Note: the PDK is modified. The flow below ran on ASAP7 with modified .lib files, in which the cells' delays, pin capacitances and power were randomly rescaled. The results are therefore not those of the original ASAP7. The other PDK files (.lef, .gds, wire RC) are unchanged.

## src/rtl/mm_pkg.sv

```systemverilog
`default_nettype none
// ============================================================================
// Module      : mm_pkg
// Description : Shared constants and state encoding for the MAC sequencer.
// Revision    : 1.0 - initial release
// ============================================================================
package mm_pkg;

   localparam int MM_DATA_W = 8;
   localparam int MM_MU_W   = 18;
   localparam int MM_ROWS   = 4;
   localparam int MM_COLS   = 8;
   localparam int MM_GROUPS = 4;
   localparam int MM_RES_AW = $clog2(MM_ROWS * MM_GROUPS);
   localparam int MM_IDX_W  = $clog2(MM_ROWS * MM_COLS);

   typedef enum logic [2:0] {
      S_IDLE    = 3'd0,
      S_LOAD    = 3'd1,
      S_COMPUTE = 3'd2,
      S_FLUSH   = 3'd3,
      S_DONE    = 3'd4
   } mm_state_t;

endpackage
`default_nettype wire

```

## src/rtl/mm_result_writer.sv

```systemverilog
`default_nettype none
// ============================================================================
// Module      : mm_result_writer
// Description : Holds one group of captured lane results and streams them
//               to the result RAM, one lane per cycle.
// Revision    : 1.0 - initial release
// ============================================================================
module mm_result_writer
   import mm_pkg::*;
#(
   parameter int MU_W = MM_MU_W
) (
   input  logic                           clk,
   input  logic                           rst,
   input  logic                           cap_en,
   input  logic [1:0]                     cap_grp,
   input  logic [MM_ROWS-1:0][MU_W-1:0]   cap_data,
   output logic                           res_we,
   output logic [MM_RES_AW-1:0]           res_addr,
   output logic [MU_W-1:0]                res_wdata
);

   logic [MU_W-1:0] r_cap [MM_ROWS];
   logic [1:0]      r_ptr;
   logic [1:0]      r_grp;
   logic            r_active;

   // A new capture can only arrive well after the previous four writes end.
   always_ff @(posedge clk or posedge rst) begin
      if (rst) begin
         for (int i = 0; i < MM_ROWS; i++) r_cap[i] <= '0;
         r_ptr    <= 2'd0;
         r_grp    <= 2'd0;
         r_active <= 1'b0;
      end else if (cap_en) begin
         for (int i = 0; i < MM_ROWS; i++) r_cap[i] <= cap_data[i];
         r_ptr    <= 2'd0;
         r_grp    <= cap_grp;
         r_active <= 1'b1;
      end else if (r_active) begin
         r_ptr <= r_ptr + 2'd1;
         if (r_ptr == 2'd3) r_active <= 1'b0;
      end
   end

   assign res_we    = r_active;
   assign res_addr  = r_active ? {r_grp, r_ptr} : '0;
   assign res_wdata = r_active ? r_cap[r_ptr] : '0;

endmodule
`default_nettype wire

```

## src/rtl/matmul_seq_ctrl.sv

```systemverilog
`default_nettype none
// ============================================================================
// Module      : matmul_seq_ctrl
// Description : Loads a 4x8 byte matrix, runs four 8-cycle MAC groups on the
//               4-lane ALU and writes the 16 results to the result RAM.
// Revision    : 1.0 - initial release
// ============================================================================
module matmul_seq_ctrl
   import mm_pkg::*;
#(
   parameter int DATA_W = MM_DATA_W,
   parameter int MU_W   = MM_MU_W
) (
   input  logic                 clk,
   input  logic                 rst,
   input  logic                 start,
   input  logic                 in_valid,
   input  logic [DATA_W-1:0]    in_data,
   output logic                 in_ready,
   output logic                 buf_we,
   output logic [1:0]           buf_row,
   output logic [2:0]           buf_col,
   output logic [DATA_W-1:0]    buf_wdata,
   output logic                 alu_en,
   input  logic                 four_results_ready,
   input  logic [MU_W-1:0]      mu1,
   input  logic [MU_W-1:0]      mu2,
   input  logic [MU_W-1:0]      mu3,
   input  logic [MU_W-1:0]      mu4,
   output logic                 res_we,
   output logic [MM_RES_AW-1:0] res_addr,
   output logic [MU_W-1:0]      res_wdata,
   output logic                 busy,
   output logic                 done,
   output logic                 seq_err
);

   localparam logic [MM_IDX_W-1:0] c_last_idx   = MM_IDX_W'(MM_ROWS * MM_COLS - 1);
   localparam logic [3:0]          c_ph_last    = 4'(MM_COLS);
   localparam logic [3:0]          c_ph_chk     = 4'(MM_COLS - 1);
   localparam logic [3:0]          c_flush_last = 4'(MM_ROWS - 1);
   localparam logic [1:0]          c_grp_last   = 2'(MM_GROUPS - 1);

   mm_state_t                     r_state;
   mm_state_t                     w_state_nxt;
   logic [MM_IDX_W-1:0]           r_idx;
   logic [3:0]                    r_ph;
   logic [1:0]                    r_grp;
   logic                          r_alu_en;
   logic                          r_seq_err;
   logic                          w_alu_en_nxt;
   logic                          w_accept;
   logic                          w_start_acc;
   logic                          w_cap_en;
   logic [MM_ROWS-1:0][MU_W-1:0]  w_mu;

   assign w_accept    = in_valid & in_ready;
   assign w_start_acc = (r_state == S_IDLE) & start;
   assign w_cap_en    = (r_state == S_COMPUTE) & (r_ph == c_ph_last);
   assign w_mu        = {mu4, mu3, mu2, mu1};

   always_ff @(posedge clk or posedge rst) begin
      if (rst) r_state <= S_IDLE;
      else     r_state <= w_state_nxt;
   end

   always_comb begin
      w_state_nxt = r_state;
      case (r_state)
         S_IDLE:    if (start) w_state_nxt = S_LOAD;
         S_LOAD:    if (w_accept && (r_idx == c_last_idx)) w_state_nxt = S_COMPUTE;
         S_COMPUTE: if ((r_ph == c_ph_last) && (r_grp == c_grp_last)) w_state_nxt = S_FLUSH;
         S_FLUSH:   if (r_ph == c_flush_last) w_state_nxt = S_DONE;
         S_DONE:    w_state_nxt = S_IDLE;
         default:   w_state_nxt = S_IDLE;
      endcase
   end

   always_comb begin
      in_ready = 1'b0;
      busy     = 1'b1;
      done     = 1'b0;
      case (r_state)
         S_IDLE:  busy     = 1'b0;
         S_LOAD:  in_ready = 1'b1;
         S_DONE:  done     = 1'b1;
         default: ;
      endcase
      // Enable for the coming cycle: every compute phase except the clear phase.
      w_alu_en_nxt = (w_state_nxt == S_COMPUTE) &&
                     !((r_state == S_COMPUTE) && (r_ph == c_ph_chk));
   end

   // r_ph doubles as the flush-cycle counter.
   always_ff @(posedge clk or posedge rst) begin
      if (rst) begin
         r_idx <= '0;
         r_ph  <= 4'd0;
         r_grp <= 2'd0;
      end else begin
         if (r_state == S_IDLE) r_idx <= '0;
         else if (w_accept)     r_idx <= r_idx + 1'b1;
         case (r_state)
            S_COMPUTE: begin
               if (r_ph == c_ph_last) begin
                  r_ph  <= 4'd0;
                  r_grp <= r_grp + 2'd1;
               end else begin
                  r_ph  <= r_ph + 4'd1;
               end
            end
            S_FLUSH: r_ph <= r_ph + 4'd1;
            default: begin
               r_ph  <= 4'd0;
               r_grp <= 2'd0;
            end
         endcase
      end
   end

   // The ALU must flag results exactly on the last accumulate phase.
   always_ff @(posedge clk or posedge rst) begin
      if (rst) begin
         r_alu_en  <= 1'b0;
         r_seq_err <= 1'b0;
      end else begin
         r_alu_en <= w_alu_en_nxt;
         if (w_start_acc)
            r_seq_err <= 1'b0;
         else if (r_alu_en && (four_results_ready != (r_ph == c_ph_chk)))
            r_seq_err <= 1'b1;
      end
   end

   assign alu_en    = r_alu_en;
   assign seq_err   = r_seq_err;
   assign buf_we    = w_accept;
   assign buf_row   = w_accept ? r_idx[4:3] : 2'd0;
   assign buf_col   = w_accept ? r_idx[2:0] : 3'd0;
   assign buf_wdata = w_accept ? in_data : '0;

   mm_result_writer #(
      .MU_W (MU_W)
   ) u_writer (
      .clk       (clk),
      .rst       (rst),
      .cap_en    (w_cap_en),
      .cap_grp   (r_grp),
      .cap_data  (w_mu),
      .res_we    (res_we),
      .res_addr  (res_addr),
      .res_wdata (res_wdata)
   );

endmodule
`default_nettype wire
```

## config.mk

```make
export PLATFORM = asap7
export DESIGN_NAME = matmul_seq_ctrl
export DESIGN_NICKNAME = d
export VERILOG_FILES = /design/src/rtl/mm_pkg.sv /design/src/rtl/mm_result_writer.sv /design/src/rtl/matmul_seq_ctrl.sv
export SDC_FILE = /design/constraint.sdc
export NUM_CORES = 1
export LEC_CHECK = 0
export BUFFER_PORTS_ARGS = -buffer_cell BUFx2_ASAP7_75t_R
export CORE_ASPECT_RATIO = 1.75
export CORE_MARGIN = 1.5
export CORE_UTILIZATION = 30
export CORNER = TC
export CTS_CLUSTER_DIAMETER = 8
export CTS_CLUSTER_SIZE = 16
export DETAILED_ROUTE_END_ITERATION = 12
export GPL_TIMING_DRIVEN = 0
export PLACE_DENSITY_LB_ADDON = 0.3
export SLEW_MARGIN = 10
export SYNTH_ARGS = -nofsm -noshare
export SYNTH_HDL_FRONTEND = slang
export SYNTH_SLANG_ARGS = --single-unit
export TC_NLDM_LIB_FILES = /design/modified/asap7sc7p5t_AO_RVT_TT_nldm_211120.lib /design/modified/asap7sc7p5t_INVBUF_RVT_TT_nldm_220122.lib /design/modified/asap7sc7p5t_OA_RVT_TT_nldm_211120.lib /design/modified/asap7sc7p5t_SIMPLE_RVT_TT_nldm_211120.lib /design/modified/asap7sc7p5t_SEQ_RVT_TT_nldm_220123.lib
```

## constraint.sdc

```tcl
# times in ps, capacitances in fF
create_clock -name clk -period 240 [get_ports clk]
set_clock_uncertainty 20 [all_clocks]
set_input_delay 36 -clock clk [delete_from_list [all_inputs] [get_ports clk]]
set_output_delay 36 -clock clk [all_outputs]
set_load 2 [all_outputs]
```

## asap7_excerpts/config.mk

```make
# From asap7/config.mk (excerpt)
# A value set with ?= is a default, which the design's own settings replace.
export DONT_USE_CELLS          = *x1p*_ASAP7* *xp*_ASAP7*
export DONT_USE_CELLS          += SDF* ICG*
export IO_PLACER_H             ?= M4
export IO_PLACER_V             ?= M5
export PLACE_DENSITY ?= 0.60
export MIN_ROUTING_LAYER       ?= M2
export MIN_CLK_ROUTING_LAYER   ?= M4
export MAX_ROUTING_LAYER       ?= M7
```

## asap7_excerpts/tech.lef

```lef
# From asap7/lef/asap7_tech_1x_201209.lef (excerpt)
LAYER M1
  TYPE ROUTING ;
  DIRECTION VERTICAL ;
  PITCH 0.036 ;
  WIDTH 0.018 ;
END M1
LAYER M2
  TYPE ROUTING ;
  DIRECTION HORIZONTAL ;
  WIDTH 0.018 ;
  PITCH 0.045 0.036 ;
END M2
LAYER M3
  TYPE ROUTING ;
  DIRECTION VERTICAL ;
  PITCH 0.036 ;
  WIDTH 0.018 ;
END M3
LAYER M4
  TYPE ROUTING ;
  DIRECTION HORIZONTAL ;
  PITCH 0.048 ;
  WIDTH 0.024 ;
END M4
LAYER M5
  TYPE ROUTING ;
  DIRECTION VERTICAL ;
  PITCH 0.048 ;
  WIDTH 0.024 ;
END M5
LAYER M6
  TYPE ROUTING ;
  DIRECTION HORIZONTAL ;
  PITCH 0.064 ;
  WIDTH 0.032 ;
END M6
LAYER M7
  TYPE ROUTING ;
  DIRECTION VERTICAL ;
  PITCH 0.064 ;
  WIDTH 0.032 ;
  TYPE ROUTING ;
  DIRECTION VERTICAL ;
END M7
# From asap7/lef/asap7sc7p5t_28_R_1x_220121a.lef (excerpt)
SITE asap7sc7p5t
  CLASS CORE ;
  SIZE 0.054 BY 0.270 ;
END asap7sc7p5t
```

## asap7_excerpts/setRC.tcl

```tcl
# From asap7/setRC.tcl (excerpt)
# kohm/um and fF/um, for estimates until the routed wires are extracted.
set_layer_rc -layer M2 -resistance 4.62311E-02 -capacitance 1.84542E-01
set_layer_rc -layer M3 -resistance 3.63251E-02 -capacitance 1.53955E-01
set_layer_rc -layer M4 -resistance 2.03083E-02 -capacitance 1.89434E-01
set_layer_rc -layer M5 -resistance 1.93005E-02 -capacitance 1.71593E-01
set_layer_rc -layer M6 -resistance 1.18619E-02 -capacitance 1.76146E-01
set_layer_rc -layer M7 -resistance 1.25311E-02 -capacitance 1.47030E-01
set_wire_rc -signal -resistance 3.23151E-02 -capacitance 1.73323E-01
set_wire_rc -clock -resistance 5.13971E-02 -capacitance 1.44549E-01
```

## asap7_excerpts/modified/cells.lib

```liberty
/* Modified .lib (not the original ASAP7 values) */
/* Excerpt of the modified library that the flow read. Cells: for some kinds of gate, the type with
   the most instances after synthesis of the first run. Some cells of the worst setup path after
   synthesis of the first run are included. Some of that path's arcs have their delay table, with
   only the index points near the path's slews and loads. Where several tables fit an arc's edges,
   the slowest sets its delay; tables that set no delay on this path are left out. The other tables
   are samples, cut to their first index points. Units and nominal conditions, the same in each
   file, are given once. Everything else is left out. */
/* /design/modified/asap7sc7p5t_AO_RVT_TT_nldm_211120.lib (modified) */
library (asap7sc7p5t_AO_RVT_TT_nldm_211120) {
  delay_model : table_lookup;
  capacitive_load_unit (1,ff);
  leakage_power_unit : "1pW";
  time_unit : "1ps";
  voltage_unit : "1V";
  nom_voltage : 0.7;
  lu_table_template (delay_template_7x7_x1) {
    variable_1 : input_net_transition;
    variable_2 : total_output_net_capacitance;
  }
  cell (AOI21x1_ASAP7_75t_R) {
    area : 0.11664;
    leakage_power () {
      value : 120.611;
    }
    pin (Y) {
      direction : output;
      function : "(!A1 * !B) + (!A2 * !B)";
      timing () {
        related_pin : "A1";
        timing_sense : negative_unate;
        timing_type : combinational;
        cell_rise (delay_template_7x7_x1) {
          index_1 ("5, 10");
          index_2 ("0.36, 0.72, 1.44");
          values ( \
            "6.74367, 8.00482, 10.4281", \
            "7.77303, 9.02221, 11.46" \
          );
        }
      }
    }
    pin (A1) {
      direction : input;
      capacitance : 0.85664;
    }
    pin (A2) {
      direction : input;
      capacitance : 0.741733;
    }
    pin (B) {
      direction : input;
      capacitance : 0.873465;
    }
  }
}
/* /design/modified/asap7sc7p5t_INVBUF_RVT_TT_nldm_220122.lib (modified) */
library (asap7sc7p5t_INVBUF_RVT_TT_nldm_211120) {
  lu_table_template (delay_template_7x7_x1) {
    variable_1 : input_net_transition;
    variable_2 : total_output_net_capacitance;
  }
  cell (BUFx2_ASAP7_75t_R) {
    area : 0.0729;
    leakage_power () {
      value : 135.062;
    }
    pin (Y) {
      direction : output;
      function : "A";
      timing () {
        related_pin : "A";
        timing_sense : positive_unate;
        timing_type : combinational;
        cell_rise (delay_template_7x7_x1) {
          index_1 ("5, 10, 20, 40");
          index_2 ("2.88, 5.76, 11.52, 23.04");
          values ( \
            "18.8551, 24.4182, 35.0685, 56.0951", \
            "20.4454, 26.1104, 36.6973, 57.7007", \
            "23.4738, 29.0123, 39.5967, 60.6435", \
            "28.5568, 34.1531, 44.7827, 65.7756" \
          );
        }
      }
    }
    pin (A) {
      direction : input;
      capacitance : 0.384681;
    }
  }
  cell (INVx1_ASAP7_75t_R) {
    area : 0.04374;
    leakage_power () {
      value : 46.0429;
    }
    pin (Y) {
      direction : output;
      function : "!A";
      timing () {
        related_pin : "A";
        timing_sense : negative_unate;
        timing_type : combinational;
        cell_rise (delay_template_7x7_x1) {
          index_1 ("5, 10, 20");
          index_2 ("0.72, 1.44, 2.88");
          values ( \
            "7.45972, 10.6286, 16.8215", \
            "9.39531, 12.5452, 18.6979", \
            "12.5207, 16.4901, 22.8578" \
          );
        }
      }
    }
    pin (A) {
      direction : input;
      capacitance : 0.613729;
    }
  }
}
/* /design/modified/asap7sc7p5t_OA_RVT_TT_nldm_211120.lib (modified) */
library (asap7sc7p5t_OA_RVT_TT_nldm_211120) {
  lu_table_template (delay_template_7x7_x1) {
    variable_1 : input_net_transition;
    variable_2 : total_output_net_capacitance;
  }
  power_lut_template (power_template_7x7_x1) {
    variable_1 : input_transition_time;
    variable_2 : total_output_net_capacitance;
  }
  cell (OA211x2_ASAP7_75t_R) {
    area : 0.11664;
    pin (Y) {
      direction : output;
      function : "(A1 * B * C) + (A2 * B * C)";
      timing () {
        related_pin : "B";
        timing_sense : positive_unate;
        timing_type : combinational;
        when : "(A1 * A2 * C)";
        cell_fall (delay_template_7x7_x1) {
          index_1 ("5, 10");
          index_2 ("1.44, 2.88, 5.76");
          values ( \
            "32.9846, 36.7532, 42.7956", \
            "34.6253, 38.4254, 44.4322" \
          );
        }
      }
    }
    pin (A1) {
      direction : input;
      capacitance : 0.351426;
    }
    pin (A2) {
      direction : input;
      capacitance : 0.372174;
    }
    pin (B) {
      direction : input;
      capacitance : 0.283545;
    }
    pin (C) {
      direction : input;
      capacitance : 0.291207;
    }
  }
  cell (OA21x2_ASAP7_75t_R) {
    area : 0.10206;
    leakage_power () {
      value : 184.935;
    }
    pin (Y) {
      direction : output;
      function : "(A1 * B) + (A2 * B)";
      timing () {
        related_pin : "A2";
        timing_sense : positive_unate;
        timing_type : combinational;
        cell_fall (delay_template_7x7_x1) {
          index_1 ("10, 20");
          index_2 ("1.44, 2.88");
          values ( \
            "23.606, 26.8627", \
            "26.5676, 29.823" \
          );
        }
      }
      internal_power () {
        related_pin : "B";
        when : "(!A1 * A2)";
        rise_power (power_template_7x7_x1) {
          index_1 ("5, 10, 20");
          index_2 ("1.44, 2.88");
          values ( \
            "0.0943976, 0.0989593", \
            "0.0923852, 0.0968094", \
            "0.0901109, 0.0921591" \
          );
        }
      }
    }
    pin (A1) {
      direction : input;
      capacitance : 0.399372;
    }
    pin (A2) {
      direction : input;
      capacitance : 0.421122;
    }
    pin (B) {
      direction : input;
      capacitance : 0.412311;
    }
  }
}
/* /design/modified/asap7sc7p5t_SIMPLE_RVT_TT_nldm_211120.lib (modified) */
library (asap7sc7p5t_SIMPLE_RVT_TT_nldm_211120) {
  lu_table_template (delay_template_7x7_x1) {
    variable_1 : input_net_transition;
    variable_2 : total_output_net_capacitance;
  }
  power_lut_template (power_template_7x7_x1) {
    variable_1 : input_transition_time;
    variable_2 : total_output_net_capacitance;
  }
  cell (AND3x1_ASAP7_75t_R) {
    area : 0.08748;
    leakage_power () {
      value : 100.76;
    }
    pin (Y) {
      direction : output;
      function : "(A * B * C)";
      timing () {
        related_pin : "A";
        timing_sense : positive_unate;
        timing_type : combinational;
        cell_rise (delay_template_7x7_x1) {
          index_1 ("5, 10, 20");
          index_2 ("0.72, 1.44, 2.88");
          values ( \
            "16.2084, 19.0073, 23.7941", \
            "17.1673, 20.0012, 24.733", \
            "19.2882, 22.0407, 26.8191" \
          );
        }
      }
    }
    pin (A) {
      direction : input;
      capacitance : 0.489497;
    }
    pin (B) {
      direction : input;
      capacitance : 0.459002;
    }
    pin (C) {
      direction : input;
      capacitance : 0.458401;
    }
  }
  cell (NAND2x1_ASAP7_75t_R) {
    area : 0.08748;
    leakage_power () {
      value : 95.7973;
    }
    pin (Y) {
      direction : output;
      function : "(!A) + (!B)";
      timing () {
        related_pin : "B";
        timing_sense : negative_unate;
        timing_type : combinational;
        cell_fall (delay_template_7x7_x1) {
          index_1 ("20, 40, 80");
          index_2 ("0.72, 1.44");
          values ( \
            "8.17264, 10.487", \
            "10.323, 13.5194", \
            "12.7849, 17.1103" \
          );
        }
      }
      internal_power () {
        related_pin : "B";
        rise_power (power_template_7x7_x1) {
          index_1 ("5, 10, 20");
          index_2 ("0.72, 1.44, 2.88");
          values ( \
            "0.100825, 0.104836, 0.108085", \
            "0.0968588, 0.100001, 0.103636", \
            "0.0929349, 0.0953259, 0.0989477" \
          );
        }
      }
    }
    pin (A) {
      direction : input;
      capacitance : 0.693128;
    }
    pin (B) {
      direction : input;
      capacitance : 0.693232;
    }
  }
  cell (NOR2x1_ASAP7_75t_R) {
    area : 0.08748;
    leakage_power () {
      value : 70.574;
    }
    pin (Y) {
      direction : output;
      function : "(!A * !B)";
      timing () {
        related_pin : "A";
        timing_sense : negative_unate;
        timing_type : combinational;
        cell_rise (delay_template_7x7_x1) {
          index_1 ("5, 10, 20");
          index_2 ("0.72, 1.44, 2.88");
          values ( \
            "9.97086, 12.985, 18.923", \
            "11.5862, 14.6242, 20.593", \
            "14.151, 17.5314, 23.5323" \
          );
        }
      }
    }
    pin (A) {
      direction : input;
      capacitance : 0.690938;
    }
    pin (B) {
      direction : input;
      capacitance : 0.701854;
    }
  }
  cell (OR4x1_ASAP7_75t_R) {
    area : 0.10206;
    leakage_power () {
      value : 102.151;
    }
    pin (Y) {
      direction : output;
      function : "(A) + (B) + (C) + (D)";
      timing () {
        related_pin : "A";
        timing_sense : positive_unate;
        timing_type : combinational;
        cell_rise (delay_template_7x7_x1) {
          index_1 ("5, 10, 20");
          index_2 ("0.72, 1.44");
          values ( \
            "11.3371, 13.9122", \
            "12.7608, 15.3238", \
            "15.2093, 17.7738" \
          );
        }
      }
    }
    pin (A) {
      direction : input;
      capacitance : 0.536558;
    }
    pin (B) {
      direction : input;
      capacitance : 0.496669;
    }
    pin (C) {
      direction : input;
      capacitance : 0.492999;
    }
    pin (D) {
      direction : input;
      capacitance : 0.510509;
    }
  }
  cell (TIEHIx1_ASAP7_75t_R) {
    area : 0.04374;
    leakage_power () {
      value : 0.701466;
    }
    pin (H) {
      direction : output;
      function : "1";
    }
  }
  cell (XNOR2x2_ASAP7_75t_R) {
    area : 0.16038;
    leakage_power () {
      value : 328.786;
    }
    pin (Y) {
      direction : output;
      function : "(A * B) + (!A * !B)";
      timing () {
        related_pin : "A";
        timing_sense : positive_unate;
        timing_type : combinational;
        when : "B";
        cell_rise (delay_template_7x7_x1) {
          index_1 ("5, 10, 20");
          index_2 ("1.44, 2.88");
          values ( \
            "26.1426, 30.5545", \
            "27.521, 31.9323", \
            "30.2048, 34.6016" \
          );
        }
      }
    }
    pin (A) {
      direction : input;
      capacitance : 0.787851;
    }
    pin (B) {
      direction : input;
      capacitance : 0.761682;
    }
  }
}
/* /design/modified/asap7sc7p5t_SEQ_RVT_TT_nldm_220123.lib (modified) */
library (asap7sc7p5t_SEQ_RVT_TT_nldm_220123) {
  lu_table_template (delay_template_7x7) {
    variable_1 : input_net_transition;
    variable_2 : total_output_net_capacitance;
  }
  power_lut_template (passive_power_template_7x1) {
    variable_1 : input_transition_time;
  }
  cell (DFFASRHQNx1_ASAP7_75t_R) {
    area : 0.37908;
    leakage_power () {
      value : 378.007;
    }
    pin (QN) {
      direction : output;
      function : "IQN";
      timing () {
        related_pin : "CLK";
        timing_sense : non_unate;
        timing_type : rising_edge;
        cell_rise (delay_template_7x7) {
          index_1 ("5, 10");
          index_2 ("0.72, 1.44");
          values ( \
            "41.5417, 45.7428", \
            "42.9387, 47.1384" \
          );
        }
      }
    }
    pin (CLK) {
      direction : input;
      capacitance : 0.337916;
      internal_power () {
        when : "(!D * !RESETN * !SETN * !QN)";
        rise_power (passive_power_template_7x1) {
          index_1 ("5, 10");
          values ( \
            "0.168219, 0.166388" \
          );
        }
      }
    }
    pin (D) {
      direction : input;
      capacitance : 0.410026;
    }
    pin (RESETN) {
      direction : input;
      capacitance : 0.540047;
    }
    pin (SETN) {
      direction : input;
      capacitance : 0.787999;
    }
    ff (IQN,IQNN) {
      clear : "!SETN";
      clocked_on : "CLK";
      next_state : "!D";
      preset : "!RESETN";
    }
  }
}
```

# results with the modified .lib
### Word-level counts from Yosys, hierarchy flattened

Index checks and enable logic that the tools add are counted.

| operators by class | value |
|---|---|
| $add $sub $neg | 4 |
| $lt $le $gt $ge | 1 |
| equality and inequality tests | 13 |
| mux-type cells | 29 |
| bitwise operators | 5 |
| reductions and logical operators | 11 |

Operator list:

| operator | count |
|---|---|
| 18-bit two-way mux | 3 |
| 18-bit binary-select mux with 2-bit select | 1 |
| 3-bit two-way mux | 5 |
| 3-bit case mux with 4 select lines | 1 |
| 5-bit two-way mux | 2 |
| 3-bit by 2-bit == test with 1-bit output, second input constant | 3 |
| 1-bit two-way mux | 8 |
| 2-bit two-way mux | 4 |
| 4-bit two-way mux | 2 |
| 8-bit two-way mux | 1 |
| 4-bit case mux with 2 select lines | 1 |
| 2-bit nonzero test | 3 |
| 5-bit by 1-bit adder with 5-bit output, second input constant | 1 |
| 5-bit == test, second input constant | 1 |
| 1-bit logical AND | 5 |
| 2-bit by 1-bit adder with 2-bit output, second input constant | 2 |
| 4-bit by 1-bit adder with 4-bit output, second input constant | 1 |
| 2-bit == test, second input constant | 2 |
| 4-bit by 2-bit == test with 1-bit output, second input constant | 1 |
| 4-bit by 3-bit == test with 1-bit output, second input constant | 1 |
| 4-bit == test, second input constant | 1 |
| 2-bit case mux with 2 select lines | 1 |
| 1-bit AND | 3 |
| 3-bit by 1-bit == test with 1-bit output, second input constant | 1 |
| other kinds (9) | 9 |

| storage, ports and cells | value |
|---|---|
| register bits | 93 |
| input port bits | 85 |
| output and inout port bits | 42 |
| logic and storage cells | 76 |

### Longest topological paths before layout

Gate-level depths: netlist of the first run.

| depth | value |
|---|---|
| depth after elaboration | 8 |
| gate-level depth with buffers | 8 |
| depth with buffers taken out | 5 |

### By module

From an unflattened synthesis of the first run, not the netlist that was laid out.

| second synthesis, totals | value |
|---|---|
| cell total of the unflattened synthesis | 555 |
| area total of the unflattened synthesis | 79.417 um^2 |

Modules (own cells, without submodules):

| module | times used | cells each | area each (um^2) | seq. area each (um^2) |
|---|---|---|---|---|
| mm_result_writer | 1 | 450 | 65.085 | 29.189 |
| matmul_seq_ctrl | 1 | 105 | 14.332 | 6.065 |

### Worst setup path before layout of the first run

No wires, ideal clock.

| timing path | value |
|---|---|
| kind | flip-flop to output port |
| start point | reg u_writer.r_ptr[0] |
| end point | out res_wdata[17] |
| arrival | 182.8 ps |
| required time | 184.0 ps |
| path slack | 1.2 ps |
| cell stages (with the launch flop) | 7 |
| path buffers | 3 |
| cell sequence | DFFASRHQNx1 > BUFx2 > BUFx2 > NAND2x1 > OA211x2 > OA21x2 > BUFx2 |

| on the way | value |
|---|---|
| word-level cells in the longest chain between the ends | 5 |

Ends and longest elaborated chain:

| item | line | source |
|---|---|---|
| from (decl) | mm_result_writer.sv:24 | `logic [1:0] r_ptr;` |
| from (signal assigned) | mm_result_writer.sv:41 | `r_ptr <= r_ptr + 2'd1;` |
| 2-bit NOT with 3-bit output (not written as such) | mm_result_writer.sv:48 | `assign res_wdata = r_active ? r_cap[r_ptr] : '0;` |
| 18-bit binary-select mux with 2-bit select | mm_result_writer.sv:48 |  |
| 18-bit two-way mux (not written as such) (2 in series) | mm_result_writer.sv:48 |  |
| 18-bit two-way mux | mm_result_writer.sv:48 |  |
| to (decl) | matmul_seq_ctrl.sv:32 | `output logic [MU_W-1:0] res_wdata,` |

Every way passes these cells. The select of a mux whose other input is x is not followed.

### Final worst setup path of the first run

| timing path | value |
|---|---|
| start point | reg u_writer.r_ptr[0] |
| end point | out res_wdata[3] |

Same word-level chain as after synthesis.

### Cells and area after synthesis of the first run, for the excerpt's cell types

Cells by type:

| cell type | count | area (um^2) |
|---|---|---|
| BUFx2 | 120 | 8.748 |
| NAND2x1 | 111 | 9.710 |
| DFFASRHQNx1 | 93 | 35.254 |
| OA21x2 | 92 | 9.390 |
| INVx1 | 52 | 2.274 |
| OA211x2 | 36 | 4.199 |
| AND3x1 | 18 | 1.575 |
| NOR2x1 | 11 | 0.962 |
| XNOR2x2 | 4 | 0.642 |
| AOI21x1 | 3 | 0.350 |
| OR4x1 | 3 | 0.306 |
| TIEHIx1 | 1 | 0.044 |
| types not in the excerpt (17) | 41 | 4.680 |
| all cells | 585 | 78.134 |

### Cell delays on the worst setup path before layout of the first run

No wires, ideal clock.

| launch | value |
|---|---|
| kind | flip-flop to output port |
| clock arrival at the launching flip-flop | 0.0 ps |

Arcs:

| cell type | arc | edges | input slew (ps) | fanout | load capacitance (fF) | cell delay (ps) | output arrival (ps) |
|---|---|---|---|---|---|---|---|
| DFFASRHQNx1 | CLK->QN | rise->rise | 0.0 | 3 | 1.15 | 42.7 | 42.7 |
| BUFx2 | A->Y | rise->rise | 19.0 | 10 | 5.39 | 28.0 | 70.7 |
| BUFx2 | A->Y | rise->rise | 25.2 | 10 | 6.92 | 32.5 | 103.2 |
| NAND2x1 | B->Y | rise->fall | 31.3 | 1 | 0.28 | 7.7 | 110.9 |
| OA211x2 | B->Y | fall->fall | 8.6 | 1 | 0.42 | 31.5 | 142.3 |
| OA21x2 | A2->Y | fall->fall | 11.4 | 1 | 0.38 | 21.6 | 164.0 |
| BUFx2 | A->Y | fall->fall | 7.4 | 1 | 2.00 | 18.8 | 182.8 |

| at the end point | value |
|---|---|
| arrival | 182.8 ps |
| required time | 184.0 ps |
| path slack | 1.2 ps |

# results with the modified .lib
==> results of run 1 <==
power by group:
group	internal [mW]	switching [mW]	leakage (nW)	total [mW]
Clock	0.131	0.126	2.70	0.257
Sequential	0.231	0.0188	21.2	0.250
Combinational	0.0922	0.0628	97.6	0.155
layout by cell type (no fill, tap or decap), drive strengths merged, types with 5 or more instances in the layout:
master	count
BUF	393
NAND2	111
DFFASRHQN	93
TIEHI	93
OA21	92
INV	54
OA211	36
AND3	18
NOR2	11
AND2	8
XNOR2	5
critical path: stages, from the launching register on:
cell         delay [ps]
DFFASRHQNx1          54
BUFx6f               24
BUFx6f               19
NAND2x1               6
OA211x2              32
OA21x2               23
BUFx2                16
BUFx2                19
state kept, by name, summed over array words and instances (netlist names):
name and cells:
seq_err 1, r_state 3, r_idx 5, alu_en 1
u_writer.r_ptr 2, u_writer.res_we 1, r_grp 2, r_ph 4
u_writer.r_cap 72, u_writer.r_grp 2
final cells by class:
cell class                      instances  area [um2]  area share, %
Inverter                               53        2.52           2.15
Timing Repair Buffer                  293        26.6           22.6
Buffer                                 86        10.4           8.88
Tie cell                               93        4.07           3.46
Clock inverter                          1      0.0583         0.0496
Multi-Input combinational cell        311        32.1           27.3
Clock buffer                           14        2.00           1.70
Sequential cell                        93        35.3           30.0
Tap cell                              156        4.55           3.87
what timing repair did:
action	in CTS	in global routing
hold buffers	80	38
setup buffers	16	15
gates cloned	4	13
setup endpoints to repair	114	115
pin swaps	14	10
endpoints found under the hold margin	92	38
resized for setup	131	109
how the worst max path moves through the flow:
stage                     to  slack [ps]                           from  cells after the start
2_1_floorplan  res_wdata[17]           1  u_writer.r_ptr[0]$_DFFE_PP0P_                      6
3_3_place_gp   res_wdata[12]         -35  u_writer.r_ptr[0]$_DFFE_PP0P_                      7
3_5_place_dp   res_wdata[12]         -36  u_writer.r_ptr[0]$_DFFE_PP0P_                      7
4_1_cts         res_wdata[6]         -70  u_writer.r_ptr[0]$_DFFE_PP0P_                      6
5_1_grt         res_wdata[6]         -80  u_writer.r_ptr[0]$_DFFE_PP0P_                      6
6_report        res_wdata[3]         -69  u_writer.r_ptr[0]$_DFFE_PP0P_                      7
layer usage:
metal | wire length [um] | part of all wire, %
M7 | 0 | 0
M6 | 0 | 0
M5 | 95 | 4.4
M4 | 154 | 7.2
M3 | 1140 | 53
M2 | 753 | 35
cell families (layout without fill, tap and decap cells):
kind of cell           count (synthesis)  after routing  share of synthesized area [%]
flip-flops                            93             93                           45.1
AO/OA/AOI/OAI                        139            139                           18.9
other                                  1             93                         0.0560
XOR/XNOR                               8              8                           1.66
buffers and inverters                180            447                           15.2
AND/OR/NAND/NOR                      164            164                           19.0
through the flow:
step | setup WS, ps | total power, mW
after floorplan | 1.22 | 0.332
after global placement | -35.3 | 0.368
after detailed placement | -36.1 | 0.371
after CTS | -70.5 | 0.665
after global routing | -80.2 | 0.694
final | -68.8 | 0.662
==> impl_metrics.toml, run 1 <==
[timing]
timing.final.hold_violations = 0
setup_slack_ps = -68.8
fin_crit_sh_pct = 129
drv_slew = 0
maxClockFrequency_ghz = 3.24
tns_ps = -1605
grt_setup_unrepaired = "true"
relSlewSlack_pct = 80.2
fin_crit_ps = 309
worst_hold_slack_ps = 7.44
tightest_slew_ps = 63.5
setup_viol = 52

[power]
power.density_nw_per_um2 = 5630
ir_worst_vdd_v = 0.00233
leakagePower_nw = 122

[layout]
antenna_cells = 0
fillers = 1340
final_util_pct = 45.9
final_cell_area_um2 = 118
finalNonFillerCells = 1100
area_growth_pct = 50.4
nNetsFinal = 1025
drive_above_1_share_pct = 60.2

[outcome]
outcome = "complete, but fails checks"
violations = "negative setup slack"

[synth]
yosysSeqAreaShare_pct = 45.1
ys_seq_elements = 93
synthFlopType = "DFFASRHQNx1"
syn_area_per_cell_um2 = 0.134
synth.most_common_cell = "BUFx2"
syn-cell-area_um2 = 78.1
ys.warnings.count = 1
synthCells = 585
yosysTopAreaCellShare_pct = 45.1
ys_types = 29
synth_top_cell_by_area = "DFFASRHQNx1"
async_flop_share_pct = 100
synth.area.top_cells = "DFFASRHQNx1 45%, NAND2x1 12%, OA21x2 12%"
yosys-top-cells-count = "120 x BUFx2, 111 x NAND2x1, 93 x DFFASRHQNx1"

[die]
die_h_um = 24.3
start_util_pct = 30.5
die-area_um2 = 370
io_pins = 127
floorplan.core_area_um2 = 256
die_w_um = 15.2
rows = 78

[clocking]
cts.sinks = 93
clk_latency_ps = 58
cts-root-buf = "BUFx4"
htreeDepth = 3
clkTransAtPathRegs_ps = 21
tritoncts = "built"
cts_made_buffers = 9
clk_path_buf_depth = 2

[setup_path]
worstSetupPathType = "register to output pin"
rr_endpoint = "alu_en$_DFF_PP0_"
cp_max_fo = 6
r2r_cells = 6
setup.worst_path.start_class = "register"
r2r-start = "r_state[0]$_DFF_PP0_"
worstPathArrival_ps = 253
r2r_setup_slack_ps = -5
worst_ep_required_time_ps = 184
end_kind = "output pin"

[global_route]
use_m2_pct = 13.8
grt_max_degree = 43
grt_overflow = 0
grt_pass1_vias = 5867
use_m3_pct = 14.3
grt_pass1_wl_um = 3090
grtUsagem4_pct = 2.14
top_usage_layer = "M3"
track_usage_pct = 6.78

[routing]
firstDrtPassIters = 4
post-route-drc-count = 0
vias = 6143
wire_per_inst_um = 1.95
drt_iter0_drc = 118
vias_per_cell = 5.58
totalWireLength_um = 2140
postRouteAntennaNets = 0

[worst_hold_path]
hold_class = "primary input to async pin"

[place]
io_buffers = 125
dp_cells = 960
placed_cell_area_um2 = 96.5
gp_congestion = 0.523
dp_hpwl_um = 1530

[flow_run]
cap_violations = 0
Note: power is estimated with default switching activity, not from simulation.
==> inputs of run 2 (changes only) <==
--- a/config.mk
+++ b/config.mk
@@ -7,7 +7,6 @@
 export LEC_CHECK = 0
 export BUFFER_PORTS_ARGS = -buffer_cell BUFx2_ASAP7_75t_R
 export CORE_ASPECT_RATIO = 1.75
-export CORE_MARGIN = 1.5
 export CORE_UTILIZATION = 30
 export CORNER = TC
 export CTS_CLUSTER_DIAMETER = 8
# results with the modified .lib
==> run 2 against run 1 <==
- via count fell by 1.2%
- global-route usage rose by 0.94 points
- first-iteration DRC count fell by 49%
- critical endpoint is now res_wdata[10]
- clock-buffer cell count did not move
- critical path depth fell by 1
- sequential share of layout area fell by 0.78 points
- fmax rose by 5.3%
- largest cell class unchanged
- the flow still finishes with violations (negative setup slack)
==> impl_metrics.toml, run 2 (same netlist as run 1, synthesis figures left out) <==
[timing]
setup_slack_ps = -53.2
tns_ps = -1426
tightest_slew_ps = 60.5
fin_crit_sh_pct = 122
grt_setup_unrepaired = "true"
setup_viol = 63
fin_crit_ps = 293
maxClockFrequency_ghz = 3.41
relSlewSlack_pct = 81.1
timing.final.hold_violations = 0
drv_slew = 0

[die]
floorplan.core_area_um2 = 256
die_w_um = 14.2
die-area_um2 = 332
die_h_um = 23.3
start_util_pct = 30.5
rows = 78
io_pins = 127

[layout]
layout_common_cells = "239 x BUFx2, 93 x DFFASRHQNx1, 93 x TIEHIx1"
layout_commonest_cell = "BUFx2"
drive_above_1_share_pct = 62.2
finalNonFillerCells = 1093
reg.largest.list = "u_writer.r_cap x72, r_idx x5, r_ph x4"
multi_input_area_um2 = 33.4
largest_reg_flops = 72
nNetsFinal = 1017
area_growth_pct = 54.5
fillers = 1312
seqCellArea_um2 = 35.3
antenna_cells = 0
regMostFlops = "u_writer.r_cap"

[worst_hold_path]
min-delay-start = "mu4[0]"
hold_class = "primary input to register"
whs_path_depth = 4

[setup_path]
crit_start = "u_writer.r_ptr[0]$_DFFE_PP0P_"
cp_max_fo = 8
r2r-start = "r_state[1]$_DFF_PP0_"
setup.worst_path.start_class = "register"
worst_ep_required_time_ps = 184
worstSetupPathType = "register to output pin"
end_kind = "output pin"
worstPathArrival_ps = 237
r2r_cells = 11

[place]
dp_hpwl_um = 1470
gp_congestion = 0.551
io_buffers = 125
dp_cells = 960

[global_route]
grt_pass1_vias = 5916
grt_pass1_wl_um = 3080
grt_max_degree = 46
track_usage_pct = 7.72
grt_overflow = 0

[flow_run]
cap_violations = 0

[routing]
vias = 6071
totalWireLength_um = 2110
firstDrtPassIters = 3
vias_per_cell = 5.55
drt_iter0_drc = 60
post-route-drc-count = 0
postRouteAntennaNets = 0
wire_per_inst_um = 1.93

[clocking]
tritoncts = "built"
cts.sinks = 93
cts_made_buffers = 9
clkTransAtPathRegs_ps = 23
clk_latency_ps = 58
htreeDepth = 3
cts-root-buf = "BUFx4"
clk_path_buf_depth = 2

[power]
power.density_nw_per_um2 = 6160
leakagePower_nw = 129
power.total_uw = 743
ir_worst_vdd_v = 0.00378

[outcome]
violations = "negative setup slack"
outcome = "complete, but fails checks"
==> run 2: cell types whose count changed in the layout (fill, tap and decap cells not counted), moves of 3 or more <==
cell / before / now
BUFx12f: 26 / 30
BUFx2: 252 / 239
BUFx24: 1 / 4
BUFx3: 54 / 43
BUFx4f: 6 / 3
BUFx6f: 41 / 55
NAND2x1: 107 / 84
NAND2x2: 4 / 27
==> run 2: worst paths after layout <==
check	slack [ps]	endpoint
max in group asynchronous	136	u_writer.r_cap[45]$_DFFE_PP0P_
max	-53	res_wdata[10]
min reg2reg	26	u_writer.r_grp[0]$_DFFE_PP0P_
min	7	u_writer.r_cap[0]$_DFFE_PP0P_
min in group asynchronous	10	u_writer.r_cap[17]$_DFFE_PP0P_
max reg2reg	-13	u_writer.r_cap[39]$_DFFE_PP0P_
==> run 2: what timing repair did <==
action	in CTS	in global routing
cloned	7	5
pin swaps	33	19
hold buffers	98	40
hold endpoints to repair	91	40
gates resized for setup	216	75
setup buffers	23	25
setup endpoints to repair	114	107
==> run 2: metrics by stage <==
step / util (%) / hold WS (ps) / instance area [um2] / worst slack, ps
2_1_floorplan: - / 12.5 / 82.2 / 1.22
3_3_place_gp: 37.5 / 23.9 / 95.8 / -35.2
3_5_place_dp: 37.7 / 24.5 / 96.5 / -36.6
4_1_cts: 44.8 / 4.16 / 115 / -58.2
5_1_grt: 47.2 / 1.73 / 121 / -64.1
6_report: 47.2 / 6.95 / 121 / -53.2
==> run 2: critical path: stages, from the launching register on <==
cell and delay (ps):
DFFASRHQNx1 52, BUFx6f 25, BUFx12f 19, NAND2x1 6
OA211x2 32, OA21x2 24, BUFx6f 16
==> run 2: layer usage <==
metal,routed length [um],track usage [%]
M7,0,0
M6,0,0
M5,76,2.34
M4,143,2.66
M3,1210,17.9
M2,688,14.4
==> run 2: layout make-up <==
| class | count | share of cell area (%) |
|---|---|---|
| sequential | 93 | 29.2 |
| multi-input combinational | 311 | 27.7 |
| timing repair buffer | 324 | 26.1 |
| buffer | 47 | 5.30 |
| tap | 156 | 3.77 |
| tie | 93 | 3.37 |
| clock buffer | 14 | 2.31 |
| inverter | 53 | 2.10 |
| clock inverter | 2 | 0.133 |
==> run 2: report_power, final <==
group | internal [mW] | leakage [nW] | switching [mW] | total (mW)
combinational | 0.0921 | 104 | 0.0622 | 0.154
sequential | 0.231 | 21.2 | 0.0203 | 0.251
clock | 0.200 | 4.20 | 0.137 | 0.337
total | 0.523 | 129 | 0.220 | 0.743
==> inputs of run 3 (changes only) <==
--- a/config.mk
+++ b/config.mk
@@ -6,6 +6,8 @@
 export NUM_CORES = 1
 export LEC_CHECK = 0
 export BUFFER_PORTS_ARGS = -buffer_cell BUFx2_ASAP7_75t_R
+export CELL_PAD_IN_SITES_DETAIL_PLACEMENT = 1
+export CELL_PAD_IN_SITES_GLOBAL_PLACEMENT = 1
 export CORE_ASPECT_RATIO = 1.75
 export CORE_UTILIZATION = 30
 export CORNER = TC
@@ -14,6 +16,7 @@
 export DETAILED_ROUTE_END_ITERATION = 12
 export GPL_TIMING_DRIVEN = 0
 export PLACE_DENSITY_LB_ADDON = 0.3
+export SETUP_SLACK_MARGIN = 2.0
 export SLEW_MARGIN = 10
 export SYNTH_ARGS = -nofsm -noshare
 export SYNTH_HDL_FRONTEND = slang
# results with the modified .lib
==> run 3 against run 2 <==
- the flow still finishes with violations (negative setup slack)
- clock-buffer cell count stayed put
- wire length rose by 6.6%
- sequential power barely moved
- sequential cell count unchanged
- combinational power barely moved
- sequential share of layout area increased by 0.79 points
- worst hold slack worse by 1.0 ps
- die area stayed put
- final cell count rose by 1.0%
- critical endpoint unchanged
- highest routed layer unchanged
==> impl_metrics.toml, run 3 (same netlist as run 1, synthesis figures left out) <==
[routing]
firstDrtPassIters = 3
vias = 6186
wire_per_inst_um = 2.04
post-route-drc-count = 0
vias_per_cell = 5.60
drt_iter0_drc = 98
totalWireLength_um = 2250
postRouteAntennaNets = 0

[timing]
setup_viol = 74
tns_ps = -1739
worst_hold_slack_ps = 5.90
drv_slew = 0
maxClockFrequency_ghz = 3.27
timing.final.hold_violations = 0
fin_crit_ps = 306
relSlewSlack_pct = 81.7
tightest_slew_ps = 58.4
grt_setup_unrepaired = "true"
fin_crit_sh_pct = 128
setup_slack_ps = -66.2

[die]
start_util_pct = 30.5
floorplan.core_area_um2 = 256
die_w_um = 14.2
io_pins = 127
die-area_um2 = 332
rows = 78
die_h_um = 23.3

[place]
io_buffers = 125
dp_cells = 960
dp_hpwl_um = 1530
pre_cts_ws_ps = -27.8
gp_congestion = 0.557

[setup_path]
worstSetupPathType = "register to output pin"
r2r_cells = 7
crit_buf_inv = 4
r2r_setup_slack_ps = -20
crit_family = "buffers and inverters"
cpPeakStageDelay_ps = 52
rr_endpoint = "alu_en$_DFF_PP0_"
cpMostUsedCell = "BUFx2"
setup.worst_path.start_class = "register"
cp_max_fo = 10
r2r-start = "r_state[0]$_DFF_PP0_"
crit_path_top_delay_cell = "DFFASRHQNx1"
worstPathArrival_ps = 250
end_kind = "output pin"
crit_chain = "BUFx6f, BUFx3, OA211x2, OA21x2, BUFx2, BUFx2"
worst_ep_required_time_ps = 184

[global_route]
grt_pass1_wl_um = 3140
track_usage_pct = 7.81
grt_pass1_vias = 5953
grt_max_degree = 47
grt_overflow = 0

[layout]
nNetsFinal = 1028
layout_commonest_cell = "BUFx2"
drive_above_1_share_pct = 60.1
layout_common_cells = "254 x BUFx2, 107 x NAND2x1, 93 x DFFASRHQNx1, 93 x TIEHIx1, 92 x OA21x2"
reg.largest.list = "u_writer.r_cap x72, r_idx x5, r_ph x4"
antenna_cells = 0
finalNonFillerCells = 1104
largest_reg_flops = 72
regMostFlops = "u_writer.r_cap"
fillers = 1702
area_growth_pct = 50.4

[power]
netSwitchingPower_uw = 218
clockPowerShare_pct = 43.3
leakagePower_nw = 120
switching_share_pct = 30.4
p_seq_share_pct = 34.9
combPwrFrac_pct = 21.9
internal_power_uw = 500
ir_worst_vdd_v = 0.00247
power.density_nw_per_um2 = 6110
power.total_uw = 718

[outcome]
outcome = "complete, but fails checks"
violations = "negative setup slack"

[worst_hold_path]
whs_path_depth = 4
hold_class = "primary input to register"
min-delay-start = "start"
hold_end = "alu_en$_DFF_PP0_"

[clocking]
clk_latency_ps = 58
cts_made_buffers = 9
htreeDepth = 3
cts-root-buf = "BUFx4"
cts.sinks = 93
tritoncts = "built"
clk_path_buf_depth = 2
clkTransAtPathRegs_ps = 22

[flow_run]
cap_violations = 0
[run 3: per-stage QoR]
step | cell area (um2) | utilization, %
after CTS | 111 | 43.2
final | 118 | 45.9
after global routing | 118 | 45.9
after floorplan | 82.2 | -
after global placement | 95.9 | 37.5
after detailed placement | 96.5 | 37.7
[run 3: final cells by class]
type	instances	area, um2	share of cell area [%]
clock inverters	2	0.117	0.0993
multi-input cells	311	32.1	27.3
flip-flops and latches	93	35.3	30.0
well taps	156	4.55	3.87
repair buffers	305	27.5	23.4
tie cells	93	4.07	3.46
clock buffers	14	2.51	2.13
plain buffers	77	8.84	7.52
inverters	53	2.55	2.17
[run 3: worst min-delay path, stage by stage]
cell and delay [ps]:
BUFx2 12, BUFx2 15, AO32x1 21, NOR3x2 12
[run 3: routing by layer]
metal	track usage (%)	vias up	routed length [um]
M3	17.1	232	1240
M5	2.45	0	71
M4	2.54	64	134
M6	0	0	0
M1	-	2415	-
M2	15.8	3475	811
M7	0	-	0
[run 3: timing repair]
item,4_1_cts,5_1_grt
endpoints found under the hold margin,92,47
setup buffers,18,24
gates resized for setup,134,94
pin swaps,21,15
setup endpoints to repair,114,98
hold buffers,78,47
cloned,3,9
[run 3: how the worst max path moves through the flow]
stage | startpoint | end | slack (ps) | cells after the start
floorplan | r_ph[3]$_DFF_PP0_ | u_writer.r_cap[58]$_DFFE_PP0P_ | 4 | 8
global placement | u_writer.r_ptr[0]$_DFFE_PP0P_ | res_wdata[9] | -28 | 7
detailed placement | u_writer.r_ptr[0]$_DFFE_PP0P_ | res_wdata[9] | -28 | 7
CTS | u_writer.r_ptr[0]$_DFFE_PP0P_ | res_wdata[8] | -68 | 7
global route | u_writer.r_ptr[1]$_DFFE_PP0P_ | res_wdata[10] | -79 | 6
finish | u_writer.r_ptr[0]$_DFFE_PP0P_ | res_wdata[10] | -66 | 6
[run 3: power by group through the flow]
stage | Combinational, mW | Sequential [mW] | Clock (mW)
CTS | 0.149 | 0.250 | 0.316
finish | 0.157 | 0.250 | 0.311
global route | 0.168 | 0.252 | 0.329
detailed placement | 0.117 | 0.255 | 0
global placement | 0.113 | 0.255 | 0
floorplan | 0.0796 | 0.252 | 0
